$ cat src/rtl/mio_if.sv
// CPU-side memory/IO bus between the controller and mio_bridge.
// The master drives requests and the slave returns read data and a completion pulse.
interface mio_if;
  logic        cpu_mio;
  logic        mem_read;
  logic        mem_write;
  logic [31:0] addr;
  logic [31:0] wdata;
  logic [31:0] rdata;
  logic        mio_ready;

  modport master (
    output cpu_mio, mem_read, mem_write, addr, wdata,
    input  rdata, mio_ready
  );

  modport slave (
    input  cpu_mio, mem_read, mem_write, addr, wdata,
    output rdata, mio_ready
  );
endinterface

$ cat src/rtl/mio_bridge.sv
// Bridges single CPU bus accesses to a fixed-latency word RAM or a small IO window
// (GPIO, switches, free-running cycle counter), with a one-cycle ready pulse per access.
module mio_bridge #(
  parameter int unsigned RAM_LATENCY = 2,
  parameter logic [31:0] IO_BASE     = 32'hE000_0000
) (
  input  logic        clk,
  input  logic        reset,
  mio_if.slave        bus,
  output logic [9:0]  ram_addr,
  output logic        ram_we,
  output logic [31:0] ram_wdata,
  input  logic [31:0] ram_rdata,
  input  logic [15:0] sw_in,
  output logic [31:0] gpio_out
);

  typedef enum logic [1:0] {IDLE, RAM_WAIT, IO_ACC, DONE} state_t;

  state_t      state_q, state_d;
  logic [2:0]  wait_cnt_q, wait_cnt_d;
  logic        is_wr_q, is_wr_d;
  logic [9:0]  word_addr_q, word_addr_d;
  logic [31:0] wdata_q, wdata_d;
  logic [31:0] rdata_q, rdata_d;
  logic        ready_q, ready_d;
  logic        we_q, we_d;
  logic [31:0] gpio_q, gpio_d;
  logic [31:0] cnt_q, cnt_d;
  logic        req_s;
  logic        io_hit_s;
  logic        unused_addr_bits_s;

  // Only the word address and the decode nibble matter; the rest of addr is don't-care.
  assign unused_addr_bits_s = ^{bus.addr[27:12], bus.addr[1:0]};

  assign req_s    = bus.cpu_mio & (bus.mem_read | bus.mem_write);
  assign io_hit_s = (bus.addr[31:28] == IO_BASE[31:28]);

  // Next-state and datapath update for the access sequencer, IO registers and counter.
  always_comb begin
    state_d     = state_q;
    wait_cnt_d  = wait_cnt_q;
    is_wr_d     = is_wr_q;
    word_addr_d = word_addr_q;
    wdata_d     = wdata_q;
    rdata_d     = rdata_q;
    ready_d     = 1'b0;
    we_d        = 1'b0;
    gpio_d      = gpio_q;
    cnt_d       = cnt_q + 32'd1;
    case (state_q)
      IDLE: begin
        if (req_s) begin
          word_addr_d = bus.addr[11:2];
          wdata_d     = bus.wdata;
          is_wr_d     = bus.mem_write;
          if (io_hit_s) begin
            state_d = IO_ACC;
          end else begin
            state_d    = RAM_WAIT;
            wait_cnt_d = 3'(RAM_LATENCY - 32'd1);
            we_d       = bus.mem_write;
          end
        end else begin
          state_d = IDLE;
        end
      end
      RAM_WAIT: begin
        if (wait_cnt_q == 3'd0) begin
          state_d = DONE;
          ready_d = 1'b1;
          if (!is_wr_q) begin
            rdata_d = ram_rdata;
          end else begin
            rdata_d = rdata_q;
          end
        end else begin
          wait_cnt_d = wait_cnt_q - 3'd1;
        end
      end
      IO_ACC: begin
        state_d = DONE;
        ready_d = 1'b1;
        // word_addr_q[1:0] is the IO register offset (byte address bits 3:2).
        if (is_wr_q) begin
          case (word_addr_q[1:0])
            2'd0:    gpio_d = wdata_q;
            2'd2:    cnt_d  = wdata_q;
            default: gpio_d = gpio_q;
          endcase
        end else begin
          case (word_addr_q[1:0])
            2'd0:    rdata_d = gpio_q;
            2'd1:    rdata_d = {16'h0000, sw_in};
            2'd2:    rdata_d = cnt_q;
            default: rdata_d = 32'h0000_0000;
          endcase
        end
      end
      DONE: begin
        state_d = IDLE;
      end
      default: begin
        state_d = IDLE;
      end
    endcase
  end

  // State and output registers; reset aborts any access in flight.
  always_ff @(posedge clk or posedge reset) begin
    if (reset) begin
      state_q     <= IDLE;
      wait_cnt_q  <= 3'd0;
      is_wr_q     <= 1'b0;
      word_addr_q <= 10'd0;
      wdata_q     <= 32'h0000_0000;
      rdata_q     <= 32'h0000_0000;
      ready_q     <= 1'b0;
      we_q        <= 1'b0;
      gpio_q      <= 32'h0000_0000;
      cnt_q       <= 32'h0000_0000;
    end else begin
      state_q     <= state_d;
      wait_cnt_q  <= wait_cnt_d;
      is_wr_q     <= is_wr_d;
      word_addr_q <= word_addr_d;
      wdata_q     <= wdata_d;
      rdata_q     <= rdata_d;
      ready_q     <= ready_d;
      we_q        <= we_d;
      gpio_q      <= gpio_d;
      cnt_q       <= cnt_d;
    end
  end

  assign ram_addr      = word_addr_q;
  assign ram_we        = we_q;
  assign ram_wdata     = wdata_q;
  assign gpio_out      = gpio_q;
  assign bus.rdata     = rdata_q;
  assign bus.mio_ready = ready_q;

endmodule
$ cat src/flat_wrapper.sv
// flat-port wrapper written by rule: the top's interface ports become plain ports
module mio_bridge_flat 
#(
  parameter int unsigned RAM_LATENCY = 2,
  parameter logic [31:0] IO_BASE     = 32'hE000_0000
)
  (clk, reset, ram_addr, ram_we, ram_wdata, ram_rdata, sw_in, gpio_out, bus_cpu_mio, bus_mem_read, bus_mem_write, bus_addr, bus_wdata, bus_rdata, bus_mio_ready);
  mio_if bus_i ();
  input  logic clk;
  input  logic reset;
  output logic [9:0] ram_addr;
  output logic ram_we;
  output logic [31:0] ram_wdata;
  input  logic [31:0] ram_rdata;
  input  logic [15:0] sw_in;
  output logic [31:0] gpio_out;
  input wire logic [$bits(bus_i.cpu_mio)-1:0] bus_cpu_mio;
  input wire logic [$bits(bus_i.mem_read)-1:0] bus_mem_read;
  input wire logic [$bits(bus_i.mem_write)-1:0] bus_mem_write;
  input wire logic [$bits(bus_i.addr)-1:0] bus_addr;
  input wire logic [$bits(bus_i.wdata)-1:0] bus_wdata;
  output wire logic [$bits(bus_i.rdata)-1:0] bus_rdata;
  output wire logic [$bits(bus_i.mio_ready)-1:0] bus_mio_ready;
  assign bus_i.cpu_mio = bus_cpu_mio;
  assign bus_i.mem_read = bus_mem_read;
  assign bus_i.mem_write = bus_mem_write;
  assign bus_i.addr = bus_addr;
  assign bus_i.wdata = bus_wdata;
  assign bus_rdata = bus_i.rdata;
  assign bus_mio_ready = bus_i.mio_ready;
  mio_bridge #(.RAM_LATENCY(RAM_LATENCY), .IO_BASE(IO_BASE)) u_core (.clk(clk), .reset(reset), .bus(bus_i), .ram_addr(ram_addr), .ram_we(ram_we), .ram_wdata(ram_wdata), .ram_rdata(ram_rdata), .sw_in(sw_in), .gpio_out(gpio_out));
endmodule
$ cat config.mk
export PLATFORM = asap7
export DESIGN_NAME = mio_bridge_flat
export DESIGN_NICKNAME = d
export VERILOG_FILES = /design/src/rtl/mio_if.sv /design/src/rtl/mio_bridge.sv /design/src/flat_wrapper.sv
export SDC_FILE = /design/constraint.sdc
export NUM_CORES = 1
export LEC_CHECK = 0
export BUFFER_PORTS_ARGS = -buffer_cell BUFx2_ASAP7_75t_R
export CAP_MARGIN = 25
export CORE_MARGIN = 1.2
export CORE_UTILIZATION = 47
export CORNER = BC
export DETAILED_ROUTE_END_ITERATION = 8
export PLACE_DENSITY = 0.73
export SLEW_MARGIN = 10
export SYNTH_ARGS = -nofsm -noshare
export SYNTH_HDL_FRONTEND = slang
export SYNTH_SLANG_ARGS = --single-unit
$ cat constraint.sdc
# times in ps, capacitances in fF
create_clock -name clk -period 820 [get_ports clk]
set_clock_uncertainty 20 [all_clocks]
set_input_delay 82 -clock clk [delete_from_list [all_inputs] [get_ports clk]]
set_output_delay 82 -clock clk [all_outputs]
set_load 3 [all_outputs]
## Word level (Yosys, flattened, before mapping)

Cells that the tools add are included.
W data, S select, Z words.

| word-level totals | value |
|---|---|
| input port bits | 117 |
| bits in read-only memories | 0 |
| memories | 0 |
| flip-flop bits (word level) | 146 |
| bits in latches | 0 |
| RAM bits | 0 |

| operators by class | value |
|---|---|
| equality and inequality tests | 12 |
| $lt $le $gt $ge | 0 |
| add/sub/neg operators | 2 |
| shifts and indexed selects | 0 |
| bitwise operators | 2 |
| $mul | 0 |
| divide/modulo/power cells | 0 |
| muxes and demuxes | 21 |
| reductions and logical operators | 9 |

Operator list:

| kind | count |
|---|---|
| $mux W32 | 6 |
| $pmux W32 S3 | 1 |
| $pmux W32 S2 | 1 |
| $add A32 B1 Y32 const B | 1 |
| $mux W3 | 3 |
| $ne A2 B2 Y1 const B | 4 |
| $pmux W2 S4 | 1 |
| $reduce_and A4 Y1 | 2 |
| $eq A2 B2 Y1 const B | 3 |
| $mux W2 | 3 |
| $pmux W3 S2 | 1 |
| $eq A2 B1 Y1 const B | 2 |
| $eq A4 B4 Y1 const B | 1 |
| $logic_not A2 Y1 | 2 |
| $mux W1 | 4 |
| $ne A2 B1 Y1 const B | 2 |
| $reduce_bool A2 Y1 | 2 |
| $logic_not A3 Y1 | 1 |
| $reduce_and A3 Y1 | 1 |
| $sub A3 B1 Y3 const B | 1 |
| $pmux W1 S2 | 1 |
| $reduce_and A2 Y1 | 1 |
| $and A1 B1 Y1 | 1 |
| $or A1 B1 Y1 | 1 |

## Longest topological paths before layout

Gate-level depths: netlist of run 1.

| depth | value |
|---|---|
| depth in word-level cells | 4 |
| gate-level depth with buffers | 7 |
| depth with buffers taken out | 5 |

## Worst setup path after synthesis of run 1

OpenSTA, ideal clock, no wires.

| timing path | value |
|---|---|
| kind | register -> output |
| start | register u_core.word_addr_q[1] (netlist: u_core.ram_addr[1]) |
| end | output port ram_addr[1] |
| arrival | 159.3 ps |
| path buffers | 3 |
| setup slack | 558.7 ps |
| data required time | 718.0 ps |
| cell stages (with the launch flop) | 5 |
| path through | DFFASRHQNx1 BUFx2 INVx1 BUFx2 BUFx2 |

RTL lines:

| element | line | text |
|---|---|---|
| start: declaration | mio_bridge.sv:23 | `logic [9:0] word_addr_q, word_addr_d;` |
| start signal: assignment | mio_bridge.sv:127 | `word_addr_q <= word_addr_d;` |
| end: declaration | flat_wrapper.sv:11 | `output logic [9:0] ram_addr;` |

No word-level cell between the ends.

## Worst setup path in the final report of run 1

| timing path | value |
|---|---|
| start | register u_core.word_addr_q[1] (netlist: u_core.ram_addr[1]) |
| end | output port ram_addr[1] |

No word-level cell between the ends.

==> impl_metrics.env, run 1 <==
export IMPL_period_share_pct=45.4
export IMPL_arrival_ps=270
export IMPL_fin_crit_ps=372
export IMPL_cts_buffer_depth=2
export IMPL_start_kind="flop"
export IMPL_start_util_pct=48.6
export IMPL_synth_most_common_cell="DFFASRHQNx1"
export IMPL_clk_pin_slew_ps=11
export IMPL_fin_setup_tns_ps=0
export IMPL_finalSetupViolations=0
export IMPL_tightest_slew_ps=250
export IMPL_final_cell_count_no_fill=1262
export IMPL_drt_pass1_iterations=3
export IMPL_insertion_delay_ps=63
export IMPL_ys_warn_count=1
export IMPL_fmax_mhz=2690
export IMPL_drt_initial_drc_count=110
export IMPL_synth_commonest_cells="DFFASRHQNx1, OA21x2, INVx1, NAND2x1, BUFx2"
export IMPL_core_area_um2=234
export IMPL_synth_area_leader_cell="DFFASRHQNx1"
export IMPL_num_antenna_cells=0
export IMPL_cts_buffers=17
export IMPL_cts_sinks=146
export IMPL_wirelength_um=2570
export IMPL_grt_max_degree=65
export IMPL_ys_async_sr_fraction_pct=100
export IMPL_wl_per_cell_um=2.03
export IMPL_hold_viol=0
export IMPL_grt_overflow_total=0
export IMPL_maxCapViolCount=0
export IMPL_ioPinCount=225
export IMPL_track_usage_pct=9.59
export IMPL_crit_reg2reg_capture="u_core.cnt_q[31]"
export IMPL_cts_resized=0
export IMPL_num_rows=56
export IMPL_critPathTopFamily="buffers and inverters"
export IMPL_gp_congestion=0.572
export IMPL_slowest_delay_ps=97
export IMPL_reg2regPathDepth=4
export IMPL_timing_rr_start="u_core.ram_addr[1]"
export IMPL_ant_nets=0
export IMPL_outcome="finished clean"
export IMPL_maxSlewHeadroom_pct=21.8
export IMPL_cp_cell_sequence="INVx1, BUFx3, BUFx2"
export IMPL_syn_avg_cell_area_um2=0.140
export IMPL_drv_slew=0
export IMPL_first_global_vias=7499
export IMPL_synth_area_top_cells="DFFASRHQNx1, OA21x2, NAND2x1"
export IMPL_ys_seq_elements=146
export IMPL_synth_top_area_share_pct=48.8
export IMPL_synth_distinct_cells=29
export IMPL_via_count=8419
export IMPL_hold_path_class="input port to async pin"
export IMPL_p_per_area_nw_per_um2=12000
export IMPL_syn_cell_area_um2=113
export IMPL_cpMaxStageDelayCell="DFFASRHQNx1"
export IMPL_layout_drive_gt1_share_pct=41.7
export IMPL_worstPathRequired_ps=718
export IMPL_grt_pass1_wl_um=3930
export IMPL_r2r_slack_ps=482
export IMPL_nNetsFinal=1254
export IMPL_crit_fanout=27
export IMPL_p_leak_nw=71.2
export IMPL_fp_dieH_um=17.9
export IMPL_dp_cells=1229
export IMPL_synthFlopType="DFFASRHQNx1"
export IMPL_cts_tree="built"
export IMPL_utilization_pct=60.6
export IMPL_io_buffers=206
export IMPL_via_per_inst=6.67
export IMPL_rsz0062_at_grt="no"
export IMPL_drc=0
export IMPL_worstSetupPathType="flop to primary output"
export IMPL_syn2layout_area_growth_pct=24.7
export IMPL_htree_levels=4
export IMPL_die_w_um=17.9
export IMPL_crit_buf_inv=3
export IMPL_yosysSeqAreaShare_pct=48.8
export IMPL_cp_end_kind="primary output"
export IMPL_syn_inst=809
export IMPL_die_area_um2=322
export IMPL_clockRootBuffer="BUFx4"
export IMPL_hpwl_um=1920
export IMPL_hold_ws_ps=12.8
export IMPL_irDropWorstVdd_v=0.00366
## state kept, by name (all words and copies together) (netlist names)
| signal | flops |
|---|---|
| u_core.is_wr_q | 1 |
| u_core.wait_cnt_q | 3 |
| u_core.ram_wdata | 32 |
| u_core.gpio_out | 32 |
| u_core.state_q | 2 |
| u_core.bus.mio_ready | 1 |
| u_core.ram_addr | 10 |
| u_core.ram_we | 1 |
| u_core.bus.rdata | 32 |
| u_core.cnt_q | 32 |
## final cells by class
cell class,instances,area [µm²]
timing repair buffer,216,16.9
clock buffer,26,4.91
inverter,125,5.50
tie,146,6.39
sequential,146,55.3
tap,112,3.27
fill,1310,92.1
clock inverter,6,0.481
multi-input combinational,485,48.6
## repair_timing
item | CTS | global route
setup buffers | 0 | 0
endpoints found under the hold margin | 5 | 0
hold buffers | 1 | 0
## per-layer routing
layer  wire length [µm]  GRT usage, %  vias to the layer above
M7                    0             0                        -
M1                    -             -                     3153
M4                  296          3.37                      147
M3                 1100          16.8                      584
M2                  998          23.4                     4533
M5                  171          4.24                        2
M6                    0             0                        0
## how the worst max path moves through the flow
stage,start,endpoint,slack [ps],cells after the start
after floorplan,reset,u_core.bus.mio_ready,445,1
after global placement,bus_cpu_mio,u_core.ram_wdata[20],381,5
after detailed placement,u_core.state_q[1],u_core.cnt_q[8],483,5
after CTS,u_core.ram_addr[1],ram_addr[1],447,3
after global routing,u_core.ram_addr[1],ram_addr[1],437,3
final,u_core.ram_addr[1],ram_addr[1],448,3
## per-stage QoR
| step | setup slack [ps] | instance area (µm²) | power [mW] |
|---|---|---|---|
| finish | 448 | 141 | 1.69 |
| global route | 437 | 141 | 1.75 |
| CTS | 447 | 141 | 1.70 |
| detailed placement | 483 | 136 | 1.43 |
| global placement | 381 | 134 | 1.42 |
| floorplan | 445 | 120 | 1.24 |
## worst register-to-register path, stage by stage (launching register included)
cell and delay (ps):
DFFASRHQNx1 97, INVx1 32, AND4x1 97, OR5x1 58, OA211x2 20
## layout by cell type, fill, tap and decap left out, types with 3 or more instances in the layout
cell	instances
AND2x2	32
AND3x1	9
AO21x1	29
AO221x1	16
AO32x1	16
AOI21x1	10
BUFx10	16
BUFx12	5
BUFx2	209
BUFx3	3
BUFx8	4
DFFASRHQNx1	146
INVx1	124
INVx3	4
INVx4	3
NAND2x1	116
NOR2x1	5
OA211x2	5
OA21x2	131
OAI21x1	10
OR2x2	43
OR3x1	14
OR4x1	15
OR5x1	8
TIEHIx1	146
XNOR2x2	4
XOR2x2	10
## cell families after synthesis
kind of cell	share of synthesized area, %
other cells	0.0386
compound gates	21.2
simple gates	19.7
xor+xnor	1.98
flops	48.8
buf+inv	8.30
## report_power, final
| part | total [mW] | leakage, nW | internal [mW] | switching, mW |
|---|---|---|---|---|
| combinational | 0.809 | 49.1 | 0.411 | 0.399 |
| clock | 0.275 | 4.93 | 0.168 | 0.107 |
| sequential | 0.608 | 17.2 | 0.473 | 0.135 |
| total | 1.69 | 71.2 | 1.05 | 0.641 |
Note: power is estimated with default switching activity, not from simulation.
==> run 2, diff against run 1 <==
--- a/config.mk
+++ b/config.mk
@@ -5,13 +5,14 @@
 export SDC_FILE = /design/constraint.sdc
 export NUM_CORES = 1
 export LEC_CHECK = 0
+export ABC_AREA = 1
 export BUFFER_PORTS_ARGS = -buffer_cell BUFx2_ASAP7_75t_R
 export CAP_MARGIN = 25
 export CORE_MARGIN = 1.2
 export CORE_UTILIZATION = 47
 export CORNER = BC
 export DETAILED_ROUTE_END_ITERATION = 8
-export PLACE_DENSITY = 0.73
+export PLACE_DENSITY = 0.72
 export SLEW_MARGIN = 10
 export SYNTH_ARGS = -nofsm -noshare
 export SYNTH_HDL_FRONTEND = slang
==> constraint.sdc (replaced) <==
# times in ps, capacitances in fF
create_clock -name clk -period 345 [get_ports clk]
set_clock_uncertainty 20 [all_clocks]
set_input_delay 34.5 -clock clk [delete_from_list [all_inputs] [get_ports clk]]
set_output_delay 34.5 -clock clk [all_outputs]
set_load 3 [all_outputs]
==> run 2 against run 1 <==
The flow now finishes with violations (hold timing); core utilization is 6.9 points higher; sequential power increased by 110%; die area rose by 8.2%; setup slack got worse by 390 ps; final area up 23%; sequential share of layout area fell by 7.4 points; cell count increased by 32%; first-iteration DRC count up 120%; wire length is 24% higher; combinational power rose to 3.1 times the previous value; global-route usage is 1.3 points higher; critical endpoint is now u_core.cnt_q[3].
==> impl_metrics.env, run 2 <==
export IMPL_worstSetupPathType="flop to flop"
export IMPL_start_kind="flop"
export IMPL_ys_async_sr_fraction_pct=100
export IMPL_drv_slew=0
export IMPL_syn_cell_area_um2=124
export IMPL_arrival_ps=310
export IMPL_cts_buffer_depth=2
export IMPL_track_usage_pct=10.9
export IMPL_rsz0062_at_grt="no"
export IMPL_drt_initial_drc_count=238
export IMPL_synth_area_leader_cell="DFFASRHQNx1"
export IMPL_hpwl_um=2190
export IMPL_yosysSeqAreaShare_pct=44.6
export IMPL_ioPinCount=225
export IMPL_crit_fanout=27
export IMPL_outcome="finished, violations left"
export IMPL_fmax_mhz=3520
export IMPL_layout_drive_gt1_share_pct=40.3
export IMPL_wirelength_um=3170
export IMPL_fin_crit_ps=284
export IMPL_finalSetupViolations=0
export IMPL_layout_common_cells="BUFx2, INVx1, DFFASRHQNx1, TIEHIx1, NOR2x1"
export IMPL_fp_dieH_um=18.7
export IMPL_via_per_inst=6.20
export IMPL_dp_cells=1343
export IMPL_syn_inst=899
export IMPL_start_util_pct=48.1
export IMPL_period_share_pct=82.3
export IMPL_final_cell_count_no_fill=1671
export IMPL_synthFlopType="DFFASRHQNx1"
export IMPL_die_w_um=18.7
export IMPL_irDropWorstVdd_v=0.00990
export IMPL_nNetsFinal=1658
export IMPL_violations="hold timing"
export IMPL_drc=0
export IMPL_via_count=10357
export IMPL_p_per_area_nw_per_um2=25500
export IMPL_place_area_um2=147
export IMPL_core_area_um2=258
export IMPL_grt_max_degree=58
export IMPL_io_buffers=206
export IMPL_maxSlewHeadroom_pct=62.3
export IMPL_insertion_delay_ps=63
export IMPL_maxCapViolCount=0
export IMPL_wl_per_cell_um=1.90
export IMPL_clockRootBuffer="BUFx4"
export IMPL_synth_top_area_share_pct=44.6
export IMPL_clk_pin_slew_ps=12
export IMPL_ys_warn_count=1
export IMPL_drt_pass1_iterations=4
export IMPL_synth_commonest_cells="INVx1, DFFASRHQNx1, NOR2x1, AO21x1, NAND2x1"
export IMPL_worst_slack_ps=60.9
export IMPL_syn2layout_area_growth_pct=40.2
export IMPL_cts_tree="built"
export IMPL_synth_distinct_cells=32
export IMPL_ys_seq_elements=146
export IMPL_worstPathRequired_ps=371
export IMPL_cp_end_kind="flop"
export IMPL_htree_levels=4
export IMPL_p_leak_nw=82.1
export IMPL_fin_area_um2=174
export IMPL_first_global_vias=9800
export IMPL_grt_pass1_wl_um=4880
export IMPL_hold_path_class="input port to async pin"
export IMPL_cts_buffers=17
export IMPL_fin_setup_tns_ps=0
export IMPL_tightest_slew_ps=121
export IMPL_cts_sinks=146
export IMPL_synth_area_top_cells="DFFASRHQNx1, NOR2x1, AO21x1"
export IMPL_syn_avg_cell_area_um2=0.138
export IMPL_utilization_pct=67.5
export IMPL_final_common_cell="BUFx2"
export IMPL_grt_overflow_total=0
export IMPL_hold_ws_ps=-1.50
export IMPL_dp_slack_ps=66.9
export IMPL_p_total_mw=4.44
export IMPL_gp_congestion=0.583
export IMPL_synth_most_common_cell="INVx1"
export IMPL_num_rows=59
export IMPL_die_area_um2=348
export IMPL_cts_resized=0
export IMPL_hold_viol=2
export IMPL_num_antenna_cells=0
export IMPL_ant_nets=0
export IMPL_fillers=1384
==> run 2: cell count changes in the layout (fill, tap and decap cells not counted), moves of 42 or more <==
cell / before / now
BUFx2: 209 / 504
OA21x2: 131 / 3
NOR2x1: 5 / 130
AO21x1: 29 / 114
OAI21x1: 10 / 71
OR2x2: 43 / 0
NAND2x1: 116 / 74
==> run 2: layer usage <==
metal	GRT usage, %	vias to the layer above	routed length (µm)
M2	25.5	5467	1120
M7	0	-	0
M3	21.4	748	1500
M1	-	3987	-
M6	0	0	0
M5	3.78	0	165
M4	2.94	155	387
==> run 2: area by class of cell <==
| cell class | instances | area (µm²) | area share, % |
|---|---|---|---|
| repair buffers | 518 | 38.4 | 22.1 |
| multi-input cells | 549 | 57.8 | 33.2 |
| clock inverters | 5 | 0.423 | 0.243 |
| flip-flops and latches | 146 | 55.3 | 31.8 |
| inverters | 163 | 7.26 | 4.17 |
| clock buffers | 26 | 5.07 | 2.91 |
| tie cells | 146 | 6.39 | 3.67 |
| well taps | 118 | 3.44 | 1.98 |
==> run 2: logic make-up after synthesis <==
kind of cell           share of synthesized area (%)
AO/OA/AOI/OAI                                   21.5
XOR/XNOR                                        2.07
buffers and inverters                           8.91
AND/OR/NAND/NOR                                 22.9
flip-flops                                      44.6
other                                         0.0352
==> run 2: worst paths after layout <==
check | from | end | slack, ps | cells after the start
max in group asynchronous | reset | u_core.bus.rdata[7] | 253 | 5
setup / recovery | u_core.state_q[1] | u_core.cnt_q[3] | 61 | 8
hold reg to reg | u_core.wait_cnt_q[2] | u_core.wait_cnt_q[2] | 18 | 1
min in group clk | bus_wdata[6] | u_core.ram_wdata[6] | 2 | 5
setup reg to reg | u_core.state_q[1] | u_core.cnt_q[3] | 61 | 8
hold / removal | reset | u_core.is_wr_q | -1 | 5
==> run 2: timing repair <==
| action | 4_1_cts | 5_1_grt |
|---|---|---|
| setup buffers | 0 | 0 |
| hold buffers | 276 | 21 |
| hold endpoints to repair | 116 | 21 |
==> run 2: critical path, stage by stage (launching register included) <==
cell	delay [ps]
DFFASRHQNx1	56
INVx2	11
NAND2x2	13
NOR2x1	41
AND2x4	45
INVx4	38
NAND2x1	10
AO21x1	20
OAI21x1	6
==> run 2: power breakdown <==
group	internal, mW	leakage, nW	switching (mW)	total, mW
clock	0.415	5.08	0.254	0.669
combinational	1.09	60.5	1.38	2.47
sequential	1.05	16.4	0.256	1.30
==> run 3, diff against run 2 <==
--- a/config.mk
+++ b/config.mk
@@ -5,14 +5,14 @@
 export SDC_FILE = /design/constraint.sdc
 export NUM_CORES = 1
 export LEC_CHECK = 0
-export ABC_AREA = 1
+export ABC_AREA = 0
 export BUFFER_PORTS_ARGS = -buffer_cell BUFx2_ASAP7_75t_R
 export CAP_MARGIN = 25
 export CORE_MARGIN = 1.2
 export CORE_UTILIZATION = 47
 export CORNER = BC
 export DETAILED_ROUTE_END_ITERATION = 8
-export PLACE_DENSITY = 0.72
+export PLACE_DENSITY = 0.76
 export SLEW_MARGIN = 10
 export SYNTH_ARGS = -nofsm -noshare
 export SYNTH_HDL_FRONTEND = slang
==> constraint.sdc (replaced) <==
# times in ps, capacitances in fF
create_clock -name clk -period 255 [get_ports clk]
set_clock_uncertainty 20 [all_clocks]
set_input_delay 25.5 -clock clk [delete_from_list [all_inputs] [get_ports clk]]
set_output_delay 25.5 -clock clk [all_outputs]
set_load 3 [all_outputs]
==> run 3 against run 2 <==
Global-route usage grew 0.34 points; die area shrank 7.6%; sequential share of layout area increased by 2.0 points; hold slack better by 5.6 ps; final area decreased by 5.9%; maximum frequency up 13%; first-iteration DRC count decreased by 17%; clock power up 36%; count of clock-buffer cells in the layout increased by 1; critical path depth fell by 3; the flow now finishes without violations; largest cell class is now registers; cell count down 6.4%.
==> impl_metrics.env, run 3 (synthesis results as in run 1) <==
export IMPL_io_buffers=206
export IMPL_start_kind="flop"
export IMPL_timing_rr_start="u_core.cnt_q[4]"
export IMPL_final_common_cell="BUFx2"
export IMPL_layout_drive_gt1_share_pct=53.9
export IMPL_die_area_um2=322
export IMPL_hold_viol=0
export IMPL_drv_slew=0
export IMPL_track_usage_pct=11.2
export IMPL_ant_nets=0
export IMPL_reg2regPathDepth=5
export IMPL_layout_common_cells="BUFx2, DFFASRHQNx1, TIEHIx1"
export IMPL_drt_pass1_iterations=4
export IMPL_min_path_cells=6
export IMPL_arrival_ps=286
export IMPL_syn2layout_area_growth_pct=44.5
export IMPL_finalSetupViolations=0
export IMPL_fp_dieH_um=17.9
export IMPL_die_w_um=17.9
export IMPL_drc=0
export IMPL_wl_m2_um=1010
export IMPL_htree_levels=4
export IMPL_grt_overflow_total=0
export IMPL_num_rows=56
export IMPL_outcome="finished clean"
export IMPL_maxCapViolCount=0
export IMPL_core_area_um2=234
export IMPL_num_antenna_cells=0
export IMPL_fin_area_um2=164
export IMPL_utilization_pct=70.2
export IMPL_hold_start="bus_wdata[20]"
export IMPL_via_count=9950
export IMPL_irDropWorstVdd_v=0.0117
export IMPL_dp_slack_ps=-4.00
export IMPL_fillers=1159
export IMPL_holdPathEnd="u_core.ram_wdata[20]"
export IMPL_tightest_slew_ps=119
export IMPL_worstSetupPathType="flop to flop"
export IMPL_cts_buffer_depth=2
export IMPL_maxSlewHeadroom_pct=62.8
export IMPL_cts_sinks=146
export IMPL_fin_setup_tns_ps=0
export IMPL_worstPathRequired_ps=290
export IMPL_p_per_area_nw_per_um2=35900
export IMPL_cp_end_kind="flop"
export IMPL_grt_max_degree=43
export IMPL_wl_m4_um=356
export IMPL_place_area_um2=139
export IMPL_insertion_delay_ps=62
export IMPL_via_per_inst=6.36
export IMPL_crit_fanout=9
export IMPL_clockRootBuffer="BUFx4"
export IMPL_drt_initial_drc_count=197
export IMPL_r2r_slack_ps=4
export IMPL_clk_pin_slew_ps=12
export IMPL_wl_per_cell_um=1.90
export IMPL_nNetsFinal=1556
export IMPL_worst_slack_ps=4.05
export IMPL_cts_tree="built"
export IMPL_hpwl_um=2050
export IMPL_gp_congestion=0.571
export IMPL_ioPinCount=225
export IMPL_fin_crit_ps=251
export IMPL_rsz0062_at_grt="no"
export IMPL_first_global_vias=9448
export IMPL_cts_buffers=17
export IMPL_period_share_pct=98.4
export IMPL_wirelength_um=2980
export IMPL_p_leak_nw=88.6
export IMPL_hold_path_class="input port to flop"
export IMPL_fmax_mhz=3980
export IMPL_grt_pass1_wl_um=4690
export IMPL_start_util_pct=48.6
export IMPL_crit_reg2reg_capture="u_core.cnt_q[28]"
export IMPL_dr_wl_m3_um=1460
## run 3: changes by cell type in the layout (fill, tap and decap cells not counted), moves of 20 or more
cell,delta
OAI21x1,-61
NAND2x2,-34
NAND2x1,+42
INVx1,-34
OA21x2,+128
OR2x2,+43
NOR2x1,-125
AND2x2,+20
BUFx3,+36
AO21x1,-85
BUFx2,-37
## run 3: layout make-up
cell class	instances	area, µm²	area share (%)
tap	112	3.27	1.99
sequential	146	55.3	33.8
inverter	125	5.50	3.35
timing repair buffer	518	39.1	23.9
tie	146	6.39	3.90
clock inverter	5	0.423	0.258
multi-input combinational	485	48.7	29.7
clock buffer	27	5.15	3.14
## run 3: worst max path at each step
stage / start / to / cells past startpoint
floorplan: u_core.cnt_q[0] / u_core.cnt_q[28] / 7
global placement: u_core.cnt_q[3] / u_core.cnt_q[28] / 5
detailed placement: u_core.cnt_q[3] / u_core.cnt_q[28] / 5
CTS: u_core.cnt_q[3] / u_core.cnt_q[28] / 5
global route: u_core.cnt_q[4] / u_core.cnt_q[28] / 5
finish: u_core.cnt_q[4] / u_core.cnt_q[28] / 5
## run 3: layer usage
metal | vias up | share of wire, % | GRT usage [%]
M5 | 2 | 4.9 | 3.72
M6 | 0 | 0 | 0
M2 | 5329 | 34 | 24.6
M3 | 714 | 49 | 23.2
M1 | 3757 | - | -
M4 | 148 | 12 | 3.60
M7 | - | 0 | 0
## run 3: what timing repair did
action	in CTS	in global routing
resized for setup	1	0
endpoints found under the setup margin	3	2
endpoints found under the hold margin	115	0
hold buffers	259	0
setup buffers	0	2
## run 3: power breakdown
part / internal [mW] / total (mW) / switching, mW
clock network: 0.565 / 0.908 / 0.343
registers: 1.52 / 1.87 / 0.351
logic: 1.60 / 3.11 / 1.50
## run 3: through the flow
step | cells | hold slack (ps) | total power [mW]
after floorplan | 954 | 10.1 | 3.98
after CTS | 1562 | 0.988 | 5.86
after detailed placement | 1271 | 20.5 | 4.71
after global placement | 1271 | 20.4 | 4.68
after global routing | 1564 | 1.04 | 6.08
final | 1564 | 4.08 | 5.89
## run 3: critical path: stages (launching register included)
cell         delay [ps]
DFFASRHQNx1          52
OR4x1                33
OR3x2                36
OR3x1                39
OR5x1                35
OA211x2              26
